[src/rtl/spi_erisim_hakemi_pkg.sv]
// Shared widths, TileLink field layouts and arbiter state encoding for the
// SPI controller access arbiter.
package spi_erisim_hakemi_pkg;

  localparam int unsigned ADRES_BIT = 32;
  localparam int unsigned VERI_BIT  = 32;
  localparam int unsigned TL_A_BITS = 8;
  localparam int unsigned TL_D_BITS = 8;
  localparam int unsigned TL_OP_BIT = 3;

  localparam logic [TL_OP_BIT-1:0] TL_OP_ACK      = 3'd0;
  localparam logic [TL_OP_BIT-1:0] TL_OP_ACK_DATA = 3'd1;

  localparam int unsigned KILIT_ZAMAN_ASIMI_VARSAYILAN = 1024;

  typedef enum logic [1:0] {
    BOSTA       = 2'd0,
    ISTEK       = 2'd1,
    YANIT_BEKLE = 2'd2,
    KILITLI     = 2'd3
  } hakem_durum_e;

  // A-channel request payload as forwarded to the controller
  typedef struct packed {
    logic [ADRES_BIT-1:0] adres;
    logic [VERI_BIT-1:0]  veri;
    logic [TL_A_BITS-1:0] tilefields;
  } a_istek_t;

  // D-channel fields; opcode sits in the low bits
  typedef struct packed {
    logic [TL_D_BITS-TL_OP_BIT-1:0] diger;
    logic [TL_OP_BIT-1:0]           op;
  } tl_d_t;

endpackage

[src/rtl/spi_erisim_hakemi_rr_hakem2.sv]
// Two-input round-robin grant: the pointed-to requester wins when valid.
module spi_erisim_hakemi_rr_hakem2 (
  input  logic [1:0] gecerli,
  input  logic       rr,
  output logic [1:0] grant
);

  always_comb begin
    grant = '0;
    if (gecerli[rr])       grant[rr]  = 1'b1;
    else if (gecerli[~rr]) grant[~rr] = 1'b1;
  end

endmodule

[src/rtl/spi_erisim_hakemi.sv]
// Round-robin, lockable arbiter sharing the spi_denetleyici request/response
// port between the core data port (0) and the boot loader (1).
module spi_erisim_hakemi
  import spi_erisim_hakemi_pkg::*;
#(
  parameter int unsigned KILIT_ZAMAN_ASIMI = KILIT_ZAMAN_ASIMI_VARSAYILAN
) (
  input  logic                   clk_i,
  input  logic                   rstn_i,
  input  logic [2*ADRES_BIT-1:0] ist_adres_i,
  input  logic [2*VERI_BIT-1:0]  ist_veri_i,
  input  logic [2*TL_A_BITS-1:0] ist_tilefields_i,
  input  logic [1:0]             ist_gecerli_i,
  output logic [1:0]             ist_hazir_o,
  input  logic [1:0]             ist_kilit_i,
  output logic [VERI_BIT-1:0]    yanit_veri_o,
  output logic [TL_D_BITS-1:0]   yanit_tilefields_o,
  output logic [1:0]             yanit_gecerli_o,
  input  logic [1:0]             yanit_hazir_i,
  output logic [ADRES_BIT-1:0]   alt_adres_o,
  output logic [VERI_BIT-1:0]    alt_veri_o,
  output logic [TL_A_BITS-1:0]   alt_tilefields_o,
  output logic                   alt_gecerli_o,
  input  logic                   alt_hazir_i,
  input  logic [VERI_BIT-1:0]    alt_yanit_veri_i,
  input  logic [TL_D_BITS-1:0]   alt_yanit_tilefields_i,
  input  logic                   alt_yanit_gecerli_i,
  output logic                   alt_yanit_hazir_o,
  output logic [1:0]             kilit_sahibi_o
);

  hakem_durum_e durum_r, durum_d;
  logic         sahip_r, sahip_d;
  logic         rr_r, rr_d;
  logic [31:0]  sayac_r, sayac_d;
  a_istek_t     alt_istek_r, alt_istek_d;
  logic         alt_gecerli_r, alt_gecerli_d;
  logic [1:0]   kilit_r, kilit_d;
  logic [1:0]   grant;
  logic         yanit_tamam;
  tl_d_t        d_alan;
  a_istek_t     istek [2];

  for (genvar k = 0; k < 2; k++) begin : g_istek
    assign istek[k] = {ist_adres_i[k*ADRES_BIT +: ADRES_BIT],
                       ist_veri_i[k*VERI_BIT +: VERI_BIT],
                       ist_tilefields_i[k*TL_A_BITS +: TL_A_BITS]};
  end

  spi_erisim_hakemi_rr_hakem2 u_rr (
    .gecerli (ist_gecerli_i),
    .rr      (rr_r),
    .grant   (grant)
  );

  assign d_alan      = tl_d_t'(alt_yanit_tilefields_i);
  // ACK pulses are dropped by the controller after one cycle, so they complete without ready
  assign yanit_tamam = alt_yanit_gecerli_i &&
                       (yanit_hazir_i[sahip_r] || (d_alan.op == TL_OP_ACK));

  always_ff @(posedge clk_i or negedge rstn_i) begin
    if (!rstn_i) begin
      durum_r       <= BOSTA;
      sahip_r       <= 1'b0;
      rr_r          <= 1'b0;
      sayac_r       <= '0;
      alt_istek_r   <= '0;
      alt_gecerli_r <= 1'b0;
      kilit_r       <= '0;
    end else begin
      durum_r       <= durum_d;
      sahip_r       <= sahip_d;
      rr_r          <= rr_d;
      sayac_r       <= sayac_d;
      alt_istek_r   <= alt_istek_d;
      alt_gecerli_r <= alt_gecerli_d;
      kilit_r       <= kilit_d;
    end
  end

  always_comb begin
    durum_d            = durum_r;
    sahip_d            = sahip_r;
    rr_d               = rr_r;
    sayac_d            = sayac_r;
    alt_istek_d        = alt_istek_r;
    alt_gecerli_d      = alt_gecerli_r;
    kilit_d            = kilit_r;
    ist_hazir_o        = '0;
    yanit_gecerli_o    = '0;
    yanit_veri_o       = '0;
    yanit_tilefields_o = '0;
    alt_yanit_hazir_o  = 1'b0;

    unique case (durum_r)
      BOSTA: begin
        ist_hazir_o = grant;
        if (|grant) begin
          sahip_d       = grant[1];
          alt_istek_d   = istek[grant[1]];
          alt_gecerli_d = 1'b1;
          durum_d       = ISTEK;
        end
      end
      ISTEK: begin
        if (alt_gecerli_r && alt_hazir_i) begin
          alt_gecerli_d = 1'b0;
          durum_d       = YANIT_BEKLE;
        end
      end
      YANIT_BEKLE: begin
        yanit_gecerli_o[sahip_r] = alt_yanit_gecerli_i;
        yanit_veri_o             = alt_yanit_veri_i;
        yanit_tilefields_o       = alt_yanit_tilefields_i;
        alt_yanit_hazir_o        = yanit_hazir_i[sahip_r];
        if (yanit_tamam) begin
          if (ist_kilit_i[sahip_r]) begin
            durum_d = KILITLI;
            kilit_d = {sahip_r, ~sahip_r};
            sayac_d = '0;
          end else begin
            durum_d = BOSTA;
            rr_d    = ~sahip_r;
            kilit_d = '0;
          end
        end
      end
      KILITLI: begin
        // Owner request beats both a kilit drop and a timeout in the same cycle
        if (ist_gecerli_i[sahip_r]) begin
          ist_hazir_o[sahip_r] = 1'b1;
          alt_istek_d          = istek[sahip_r];
          alt_gecerli_d        = 1'b1;
          sayac_d              = '0;
          durum_d              = ISTEK;
        end else if (!ist_kilit_i[sahip_r] ||
                     ((KILIT_ZAMAN_ASIMI != 0) && (sayac_r == KILIT_ZAMAN_ASIMI - 32'd1))) begin
          durum_d = BOSTA;
          rr_d    = ~sahip_r;
          kilit_d = '0;
        end else begin
          sayac_d = 32'(sayac_r + 32'd1);
        end
      end
      default: durum_d = BOSTA;
    endcase
  end

  assign alt_adres_o      = alt_istek_r.adres;
  assign alt_veri_o       = alt_istek_r.veri;
  assign alt_tilefields_o = alt_istek_r.tilefields;
  assign alt_gecerli_o    = alt_gecerli_r;
  assign kilit_sahibi_o   = kilit_r;

endmodule

[config.mk]
export PLATFORM = ihp-sg13g2
export DESIGN_NAME = spi_erisim_hakemi
export DESIGN_NICKNAME = d
export VERILOG_FILES = /design/src/rtl/spi_erisim_hakemi_pkg.sv /design/src/rtl/spi_erisim_hakemi_rr_hakem2.sv /design/src/rtl/spi_erisim_hakemi.sv
export SDC_FILE = /design/constraint.sdc
export NUM_CORES = 1
export LEC_CHECK = 0
export BUFFER_PORTS_ARGS = -buffer_cell sg13g2_buf_2
export CORE_MARGIN = 18
export CORE_UTILIZATION = 35
export CTS_CLUSTER_DIAMETER = 60
export DETAILED_ROUTE_END_ITERATION = 10
export HOLD_SLACK_MARGIN = 0.03
export PLACE_DENSITY_LB_ADDON = 0.12
export SYNTH_ARGS = -nofsm -noshare
export SYNTH_HDL_FRONTEND = slang
export SYNTH_SLANG_ARGS = --single-unit
export TNS_END_PERCENT = 20
[constraint.sdc]
create_clock -name clk_i -period 1.7 [get_ports clk_i]
set_clock_uncertainty 0.2 [all_clocks]
set_input_delay 0.085 -clock clk_i [delete_from_list [all_inputs] [get_ports clk_i]]
set_output_delay 0.085 -clock clk_i [all_outputs]
set_load 0.03 [all_outputs]
==> results of run 1 <==
per-stage QoR:
step | worst slack (ns) | hold slack (ns) | util | setup TNS (ns) | cells
after floorplan | 0.0625 | -0.0180 | - | 0 | 743
after global placement | 0.0740 | 0.0725 | 0.458 | 0 | 1121
after detailed placement | 0.0498 | 0.0790 | 0.458 | 0 | 1121
after CTS | 0.0175 | 0.0806 | 0.562 | 0 | 1294
after global routing | -0.00915 | 0.114 | 0.565 | -0.0145 | 1298
final | 0.0831 | 0.101 | 0.565 | 0 | 1298
metal layers:
metal   up-vias  global-route usage  share of wire
Metal5        -                   0        0.00039
Metal2     3502               0.261           0.54
Metal4        6             0.00381          0.050
Metal3      233               0.149           0.41
Metal1     3751                   -              -
power groups by stage:
stage / Clock, mW / Sequential, mW / Combinational [mW]
2_1_floorplan: 0 / 5.98 / 2.53
3_3_place_gp: 0 / 5.20 / 5.46
5_1_grt: 2.27 / 5.28 / 6.32
6_report: 2.14 / 5.20 / 5.82
3_5_place_dp: 0 / 5.22 / 5.46
4_1_cts: 2.17 / 5.20 / 5.74
kinds of logic after synthesis:
kind of cell              Yosys count  synth area share
and+or+nand+nor                   317             0.252
AOI/OAI and AO/OA                 234             0.192
DFF                               111             0.483
buffers and inverters              73            0.0598
muxes                               6           0.00984
xor gates and xnor gates            2           0.00258
worst min-delay path by stage:
| stage | to | depth (start not counted) |
|---|---|---|
| after floorplan | alt_adres_o[0] | 0 |
| after global placement | kilit_sahibi_o[1] | 3 |
| after detailed placement | kilit_sahibi_o[0] | 3 |
| after CTS | durum_r[0] | 6 |
| after global routing | alt_adres_o[14] | 2 |
| final | alt_veri_o[7] | 2 |
registers in the layout (all words and copies together) (netlist names):
name and flops:
rr_r 1, kilit_sahibi_o 2, sahip_r 1, durum_r 2, alt_gecerli_o 1, alt_tilefields_o 8, alt_adres_o 32, alt_veri_o 32
sayac_r 32
tightest hold or removal path, stage by stage, from the launching register on:
cell	delay, ns
dfrbpq_1	0.18
nor2_1	0.06
a21oi_1	0.03
area by class of cell:
cell class	count	area (sq um)
fill	1676	13800
timing repair buffer	594	6530
sequential	111	5440
multi-input combinational	559	5170
clock buffer	17	749
inverter	16	87.1
clock inverter	1	5.44
cells in the final DEF (no fill, tap or decap), drive strengths merged:
cell / count
a21o: 5
a21oi: 172
a221oi: 2
a22oi: 4
and2: 121
and3: 2
and4: 4
buf: 456
dfrbpq: 111
dlygate4sd3: 155
inv: 17
mux2: 6
nand2: 20
nand2b: 6
nand3: 15
nand3b: 2
nand4: 12
nor2: 95
nor2b: 4
nor3: 10
nor4: 7
o21ai: 51
or2: 3
or3: 12
or4: 4
xnor2: 1
xor2: 1
synthesized netlist by cell type, types with 4 or more instances:
cell type  number
a21o_1          5
a21oi_1       171
a22oi_1         4
and2_1        120
and4_1          4
buf_1          39
buf_2           8
buf_8           6
dfrbpq_1      111
inv_1          16
mux2_1          5
nand2_1        19
nand2b_1        6
nand3_1        15
nand4_1        12
nor2_1         95
nor3_1         10
nor4_1          5
o21ai_1        51
or3_1          12
or4_1           4
repair_timing:
action / in CTS / in global routing
resized for setup: 7 / 13
endpoints found under the hold margin: 86 / 0
pin swaps: 0 / 3
endpoints found under the setup margin: 16 / 46
hold buffers: 155 / 0
setup buffers: 0 / 4
==> impl_results.md, run 1 <==
- Dpl cell area: 0.0146 sq mm
- Synth warnings: 1
- # IOs: 314
- Hold Path Origin: alt_veri_o[7]
- Final Cell Area: 0.0180 sq mm
- Crit. path cell count: 9
- Slew Viols, Final: 0
- Max-fanout violation count: 1
- Tapcells: 0
- P_leak: 1030 nW
- Core area: 0.0318 sq mm
- Overflow after GRT: 0
- Failing checks: fanout limit
- Internal power: 8.62 mW
- Critical path peak fanout: 7
- Maximum buffer depth of the clock tree: 2
- Reg power frac: 0.395
- Clk pin slew, worst setup/hold paths: 0.03 ns
- Setup-failing EPs final: 0
- Post-DP HPWL: 26,200 microns
- Min-delay worst type: flop to flop
- RSZ-0062 raised after global routing: true
- Metal2 wire length: 19,700 microns
- Antenna violations before repair: 0
- Max Cap Viol: 0
- Run status: finished with violations
- Clock root cell: buf_8
- Residual DRC: 0
- Sw frac: 0.345
- Largest net degree at the start of global routing: 17
- Post-synthesis sequential area ratio: 0.483
- Syn Inst Count: 743
- CP startpoint: ist_gecerli_i[0]
- Fin nets: 1,493
- Wire per inst: 27.9 microns
- Via count: 7,492
- Critical path, cell by cell: dlygate4sd3_1 > buf_2 > mux2_1 > a22oi_1 > a221oi_1 > nand2_2 > buf_8 > or4_1 > nand2_1
- First-pass GRT wire length: 53,100 microns
- Die span in x: 215 microns
- Sink Count: 111
- Worst path top cell family by delay: buffers and inverters
- Die area: 0.0463 sq mm
- Buf+Inv Stages, Crit Path: 3
- Switching power total: 4.54 mW
- Ant diodes: 0
- Reg2reg setup slack: 0.10 ns
- Ranking of synthesized cells by area: dfrbpq_1 48%, a21oi_1 14%, and2_1 9.7%
- GPL Wtd Cong: 0.495
- Final hold viol count: 0
- Logic pwr share: 0.442
- DRT antenna net count: 0
- PwrDens: 732 mW/mm^2
- Min Tclk post-route: 1.62 ns
- Latest clock arrival within the worst-skew pair: 0.30 ns
- VDD IR max: 15.4 mV
- PortBufs: 313
- Synth top area share: 0.483
- Seq cells post-synth: 111
- Metal3 WL: 14,700 microns
- Vias per cell: 5.77
- Share of layout cells above drive strength 1: 0.294
- Worst Tran Pin Value: 0.257 ns
- Avg Cell Area, Syn: 15.1 sq um
- WL final: 36,200 microns
- Worst path arrival time: 1.60 ns
- Num rows: 47
- Crit Path Category: input pin to flop
- Post-Syn Nets: 937
- RR Endpoint: sayac_r[17]
- Fin crit share: 0.951
- Slowest cell on crit path: dlygate4sd3_1
- CTS tree: built
- Num CTS Buffers: 17
- Syn-to-layout area delta: 59.8%
- Wire length on Metal4: 1800 microns
- CP Capture Point: sayac_r[3]
- Required @ worst endpoint: 1.69 ns
- Mapped cell area: 0.0112 sq mm
- Iteration-0 DRC Markers: 402
- DR pass1 iterations: 5
- CP Capture Type: flop
- Crit-path max cell delay: 0.37 ns
- Depth of the most critical reg-to-reg path: 8
- Die Y: 215 microns
- Worst r2r src: sayac_r[29]
- Fmax: 0.618 GHz
- CTS HTree Levels: 4
- Relative slew slack: 0.897
- Total Routing Usage GR: 0.100
- Most used DFF post-synth: dfrbpq_1
- Top cell type by total area after synthesis: dfrbpq_1
- Critical Path Start Type: input pin
- Synth unique cells: 36
- Vias in the first global route: 7,532
- Clk pwr share: 0.162
- Total power: 13.2 mW
- Initial Utilization: 0.354
Power figures use the tool's default switching activity.
==> run 2, diff against run 1 <==
Settings changed: ABC_AREA from default to 1, CAP_MARGIN from default to 5.
==> impl_results.md, run 2 <==
- P_leak: 1210 nW (+18%)
- Total Routing Usage GR: 0.102 (+0.00130)
- Latest clock arrival within the worst-skew pair: 0.30 ns (about the same)
- Setup-failing EPs final: 1 (+1)
- WL final: 42,700 microns (+18%)
- Ant diodes: 0 (unchanged)
- Die Y: 232 microns (+7.7%)
- Vias per cell: 5.50 (-4.7%)
- Num rows: 51 (+8.5%)
- Final hold viol count: 0 (unchanged)
- Total power: 6.34 mW (-52%)
- Clk pin slew, worst setup/hold paths: 0.03 ns (about the same)
- Critical Path Start Type: flop
- Sink Count: 111 (unchanged)
- Synth unique cells: 30 (-17%)
- RSZ-0062 raised after global routing: true
- Seq cells post-synth: 111 (unchanged)
- Post-layout util: 0.551 (-0.0142)
- Mapped cell area: 0.0134 sq mm (+19%)
- Iteration-0 DRC Markers: 399 (-0.75%)
- Post-DP HPWL: 33,000 microns (+26%)
- Fin nets: 1,836 (+23%)
- Overflow after GRT: 0 (unchanged)
- Run status: finished with violations
- Die area: 0.0538 sq mm (+16%)
- # IOs: 314 (unchanged)
- Reg power frac: 0.548 (+0.153)
- Synth cell count leaders: 259 x nand2_1, 165 x a21oi_1, 112 x nor2b_1
- First-pass GRT wire length: 64,000 microns (+21%)
- Most common cell in the synthesized netlist: nand2_1
- Clock root cell: buf_8
- Share of layout cells above drive strength 1: 0.278 (-0.0164)
- Via count: 9,023 (+20%)
- Worst path arrival time: 1.67 ns (+0.07 ns)
- Fmax: 0.586 GHz (-5.3%)
- Critical path peak fanout: 4 (-3)
- Wire per inst: 26.0 microns (-6.7%)
- Crit Path Category: flop to flop
- Avg Cell Area, Syn: 12.9 sq um (-15%)
- Min-delay worst type: input pin to flop
- Num CTS Buffers: 17 (unchanged)
- Min Tclk post-route: 1.71 ns (+0.0898 ns)
- Synth warnings: 1 (unchanged)
- PwrDens: 306 mW/mm^2 (-58%)
- GPL Wtd Cong: 0.560 (+13%)
- Maximum buffer depth of the clock tree: 2 (unchanged)
- Initial Utilization: 0.357 (+0.00285)
- VDD IR max: 12.6 mV (-18%)
- Post-Syn Nets: 1,234 (+32%)
- Top cell type by total area after synthesis: dfrbpq_1
- Switching power total: 1.06 mW (-77%)
- Core area: 0.0377 sq mm (+18%)
- Failing checks: fanout limit, setup timing
- Required @ worst endpoint: 1.66 ns (-0.03 ns)
- Clk pwr share: 0.350 (+0.188)
- Most used DFF post-synth: dfrbpq_1
- Total negative setup slack: -0.00674 ns (-0.00674 ns)
- Internal power: 5.28 mW (-39%)
- DR pass1 iterations: 5 (unchanged)
- Largest net degree at the start of global routing: 17 (unchanged)
- Slew Viols, Final: 0 (unchanged)
- DRT antenna net count: 0 (unchanged)
- Antenna violations before repair: 0 (unchanged)
- Worst Tran Pin Value: 0.255 ns (-0.00292 ns)
- Ranking of synthesized cells by area: dfrbpq_1 41%, nand2_1 14%, a21oi_1 11%
- Syn Inst Count: 1,040 (+40%)
- CTS HTree Levels: 4 (unchanged)
- Commonest cells after routing, fill and taps aside: 345 x buf_2, 251 x nand2_1, 165 x a21oi_1
- Post-synthesis sequential area ratio: 0.405 (-0.0784)
- Vias in the first global route: 9,336 (+24%)
- Max Cap Viol: 0 (unchanged)
- Tapcells: 0 (unchanged)
- Most common cell after layout, fill and taps aside: buf_2
- Max-fanout violation count: 1 (unchanged)
- Relative slew slack: 0.898 (+0.00116)
- Sw frac: 0.167 (-0.177)
- Worst Setup Slack, final: -0.00674 ns (-0.0898 ns)
- Synth top area share: 0.405 (-0.0784)
- Fin crit share: 1.00 (+0.0528)
- Syn-to-layout area delta: 54.5%
- CTS tree: built
- CP Capture Type: flop
- Residual DRC: 0 (unchanged)
- Logic pwr share: 0.102 (-0.340)
- PortBufs: 313 (unchanged)
- Die span in x: 232 microns (+7.7%)
==> run 2: through the flow <==
| stage | area (sq um) | cells | setup slack, ns | hold slack [ns] |
|---|---|---|---|---|
| floorplan | 13400 | 1040 | 0.167 | -0.0180 |
| global placement | 17100 | 1441 | -0.00664 | 0.0817 |
| detailed placement | 17100 | 1441 | -0.0382 | 0.0814 |
| CTS | 20300 | 1611 | 0.00487 | 0.0314 |
| global route | 20700 | 1641 | -0.0667 | 0.0608 |
| finish | 20700 | 1641 | -0.00674 | 0.0455 |
==> run 2: path summary, 6_finish.rpt <==
path / start / endpoint / slack [ns] / depth (start not counted)
hold / removal: ist_gecerli_i[1] / sahip_r / 0.05 / 6
setup / recovery: sayac_r[8] / sayac_r[27] / -0.007 / 9
min in group asynchronous: rstn_i / sayac_r[16] / 0.36 / 3
max in group asynchronous: rstn_i / alt_adres_o[2] / 0.52 / 4
setup reg to reg: sayac_r[8] / sayac_r[27] / -0.007 / 9
hold reg to reg: kilit_sahibi_o[0] / kilit_sahibi_o[0] / 0.09 / 2
==> run 2: final cells by class <==
class | instances | area (sq um)
fill | 2167 | 16900
multi-input combinational | 808 | 7260
timing repair buffer | 655 | 6960
sequential | 111 | 5480
clock buffer | 17 | 749
inverter | 49 | 298
clock inverter | 1 | 5.44
==> run 2: critical path, stage by stage, from the launching register on <==
cell and delay (ns):
dfrbpq_1 0.19, nand4_1 0.17, nor3_2 0.14, and2_2 0.15, nor2b_2 0.12, nor2b_2 0.15, nand3_1 0.21, nor2_2 0.11
nor2_1 0.04, nor3_1 0.08
==> run 2: cell families (layout without fill, tap and decap cells) <==
group	after synthesis	count (layout)	share of synthesized area
mux	1	1	0.00149
xor+xnor	1	1	0.00108
buf+inv	121	722	0.0612
simple gates	546	546	0.335
compound gates	260	260	0.196
flops	111	111	0.405
==> run 2: power by group through the flow <==
stage	Combinational, mW	Sequential, mW	Clock, mW
5_1_grt	0.701	3.48	2.35
2_1_floorplan	0.147	3.51	0
4_1_cts	0.643	3.47	2.26
6_report	0.648	3.48	2.22
3_3_place_gp	0.424	3.51	0
3_5_place_dp	0.425	3.51	0
==> run 2: routing by layer <==
| metal | wire length, microns | global-route usage |
|---|---|---|
| Metal5 | 30 | 0 |
| Metal4 | 947 | 0.00129 |
| Metal3 | 18400 | 0.159 |
| Metal2 | 23300 | 0.256 |
==> run 2: what timing repair did <==
item | CTS | global route
hold buffers | 152 | 0
endpoints found under the hold margin | 97 | 0
endpoints found under the setup margin | 41 | 118
resized for setup | 8 | 70
setup buffers | 0 | 30
pin swaps | 0 | 21
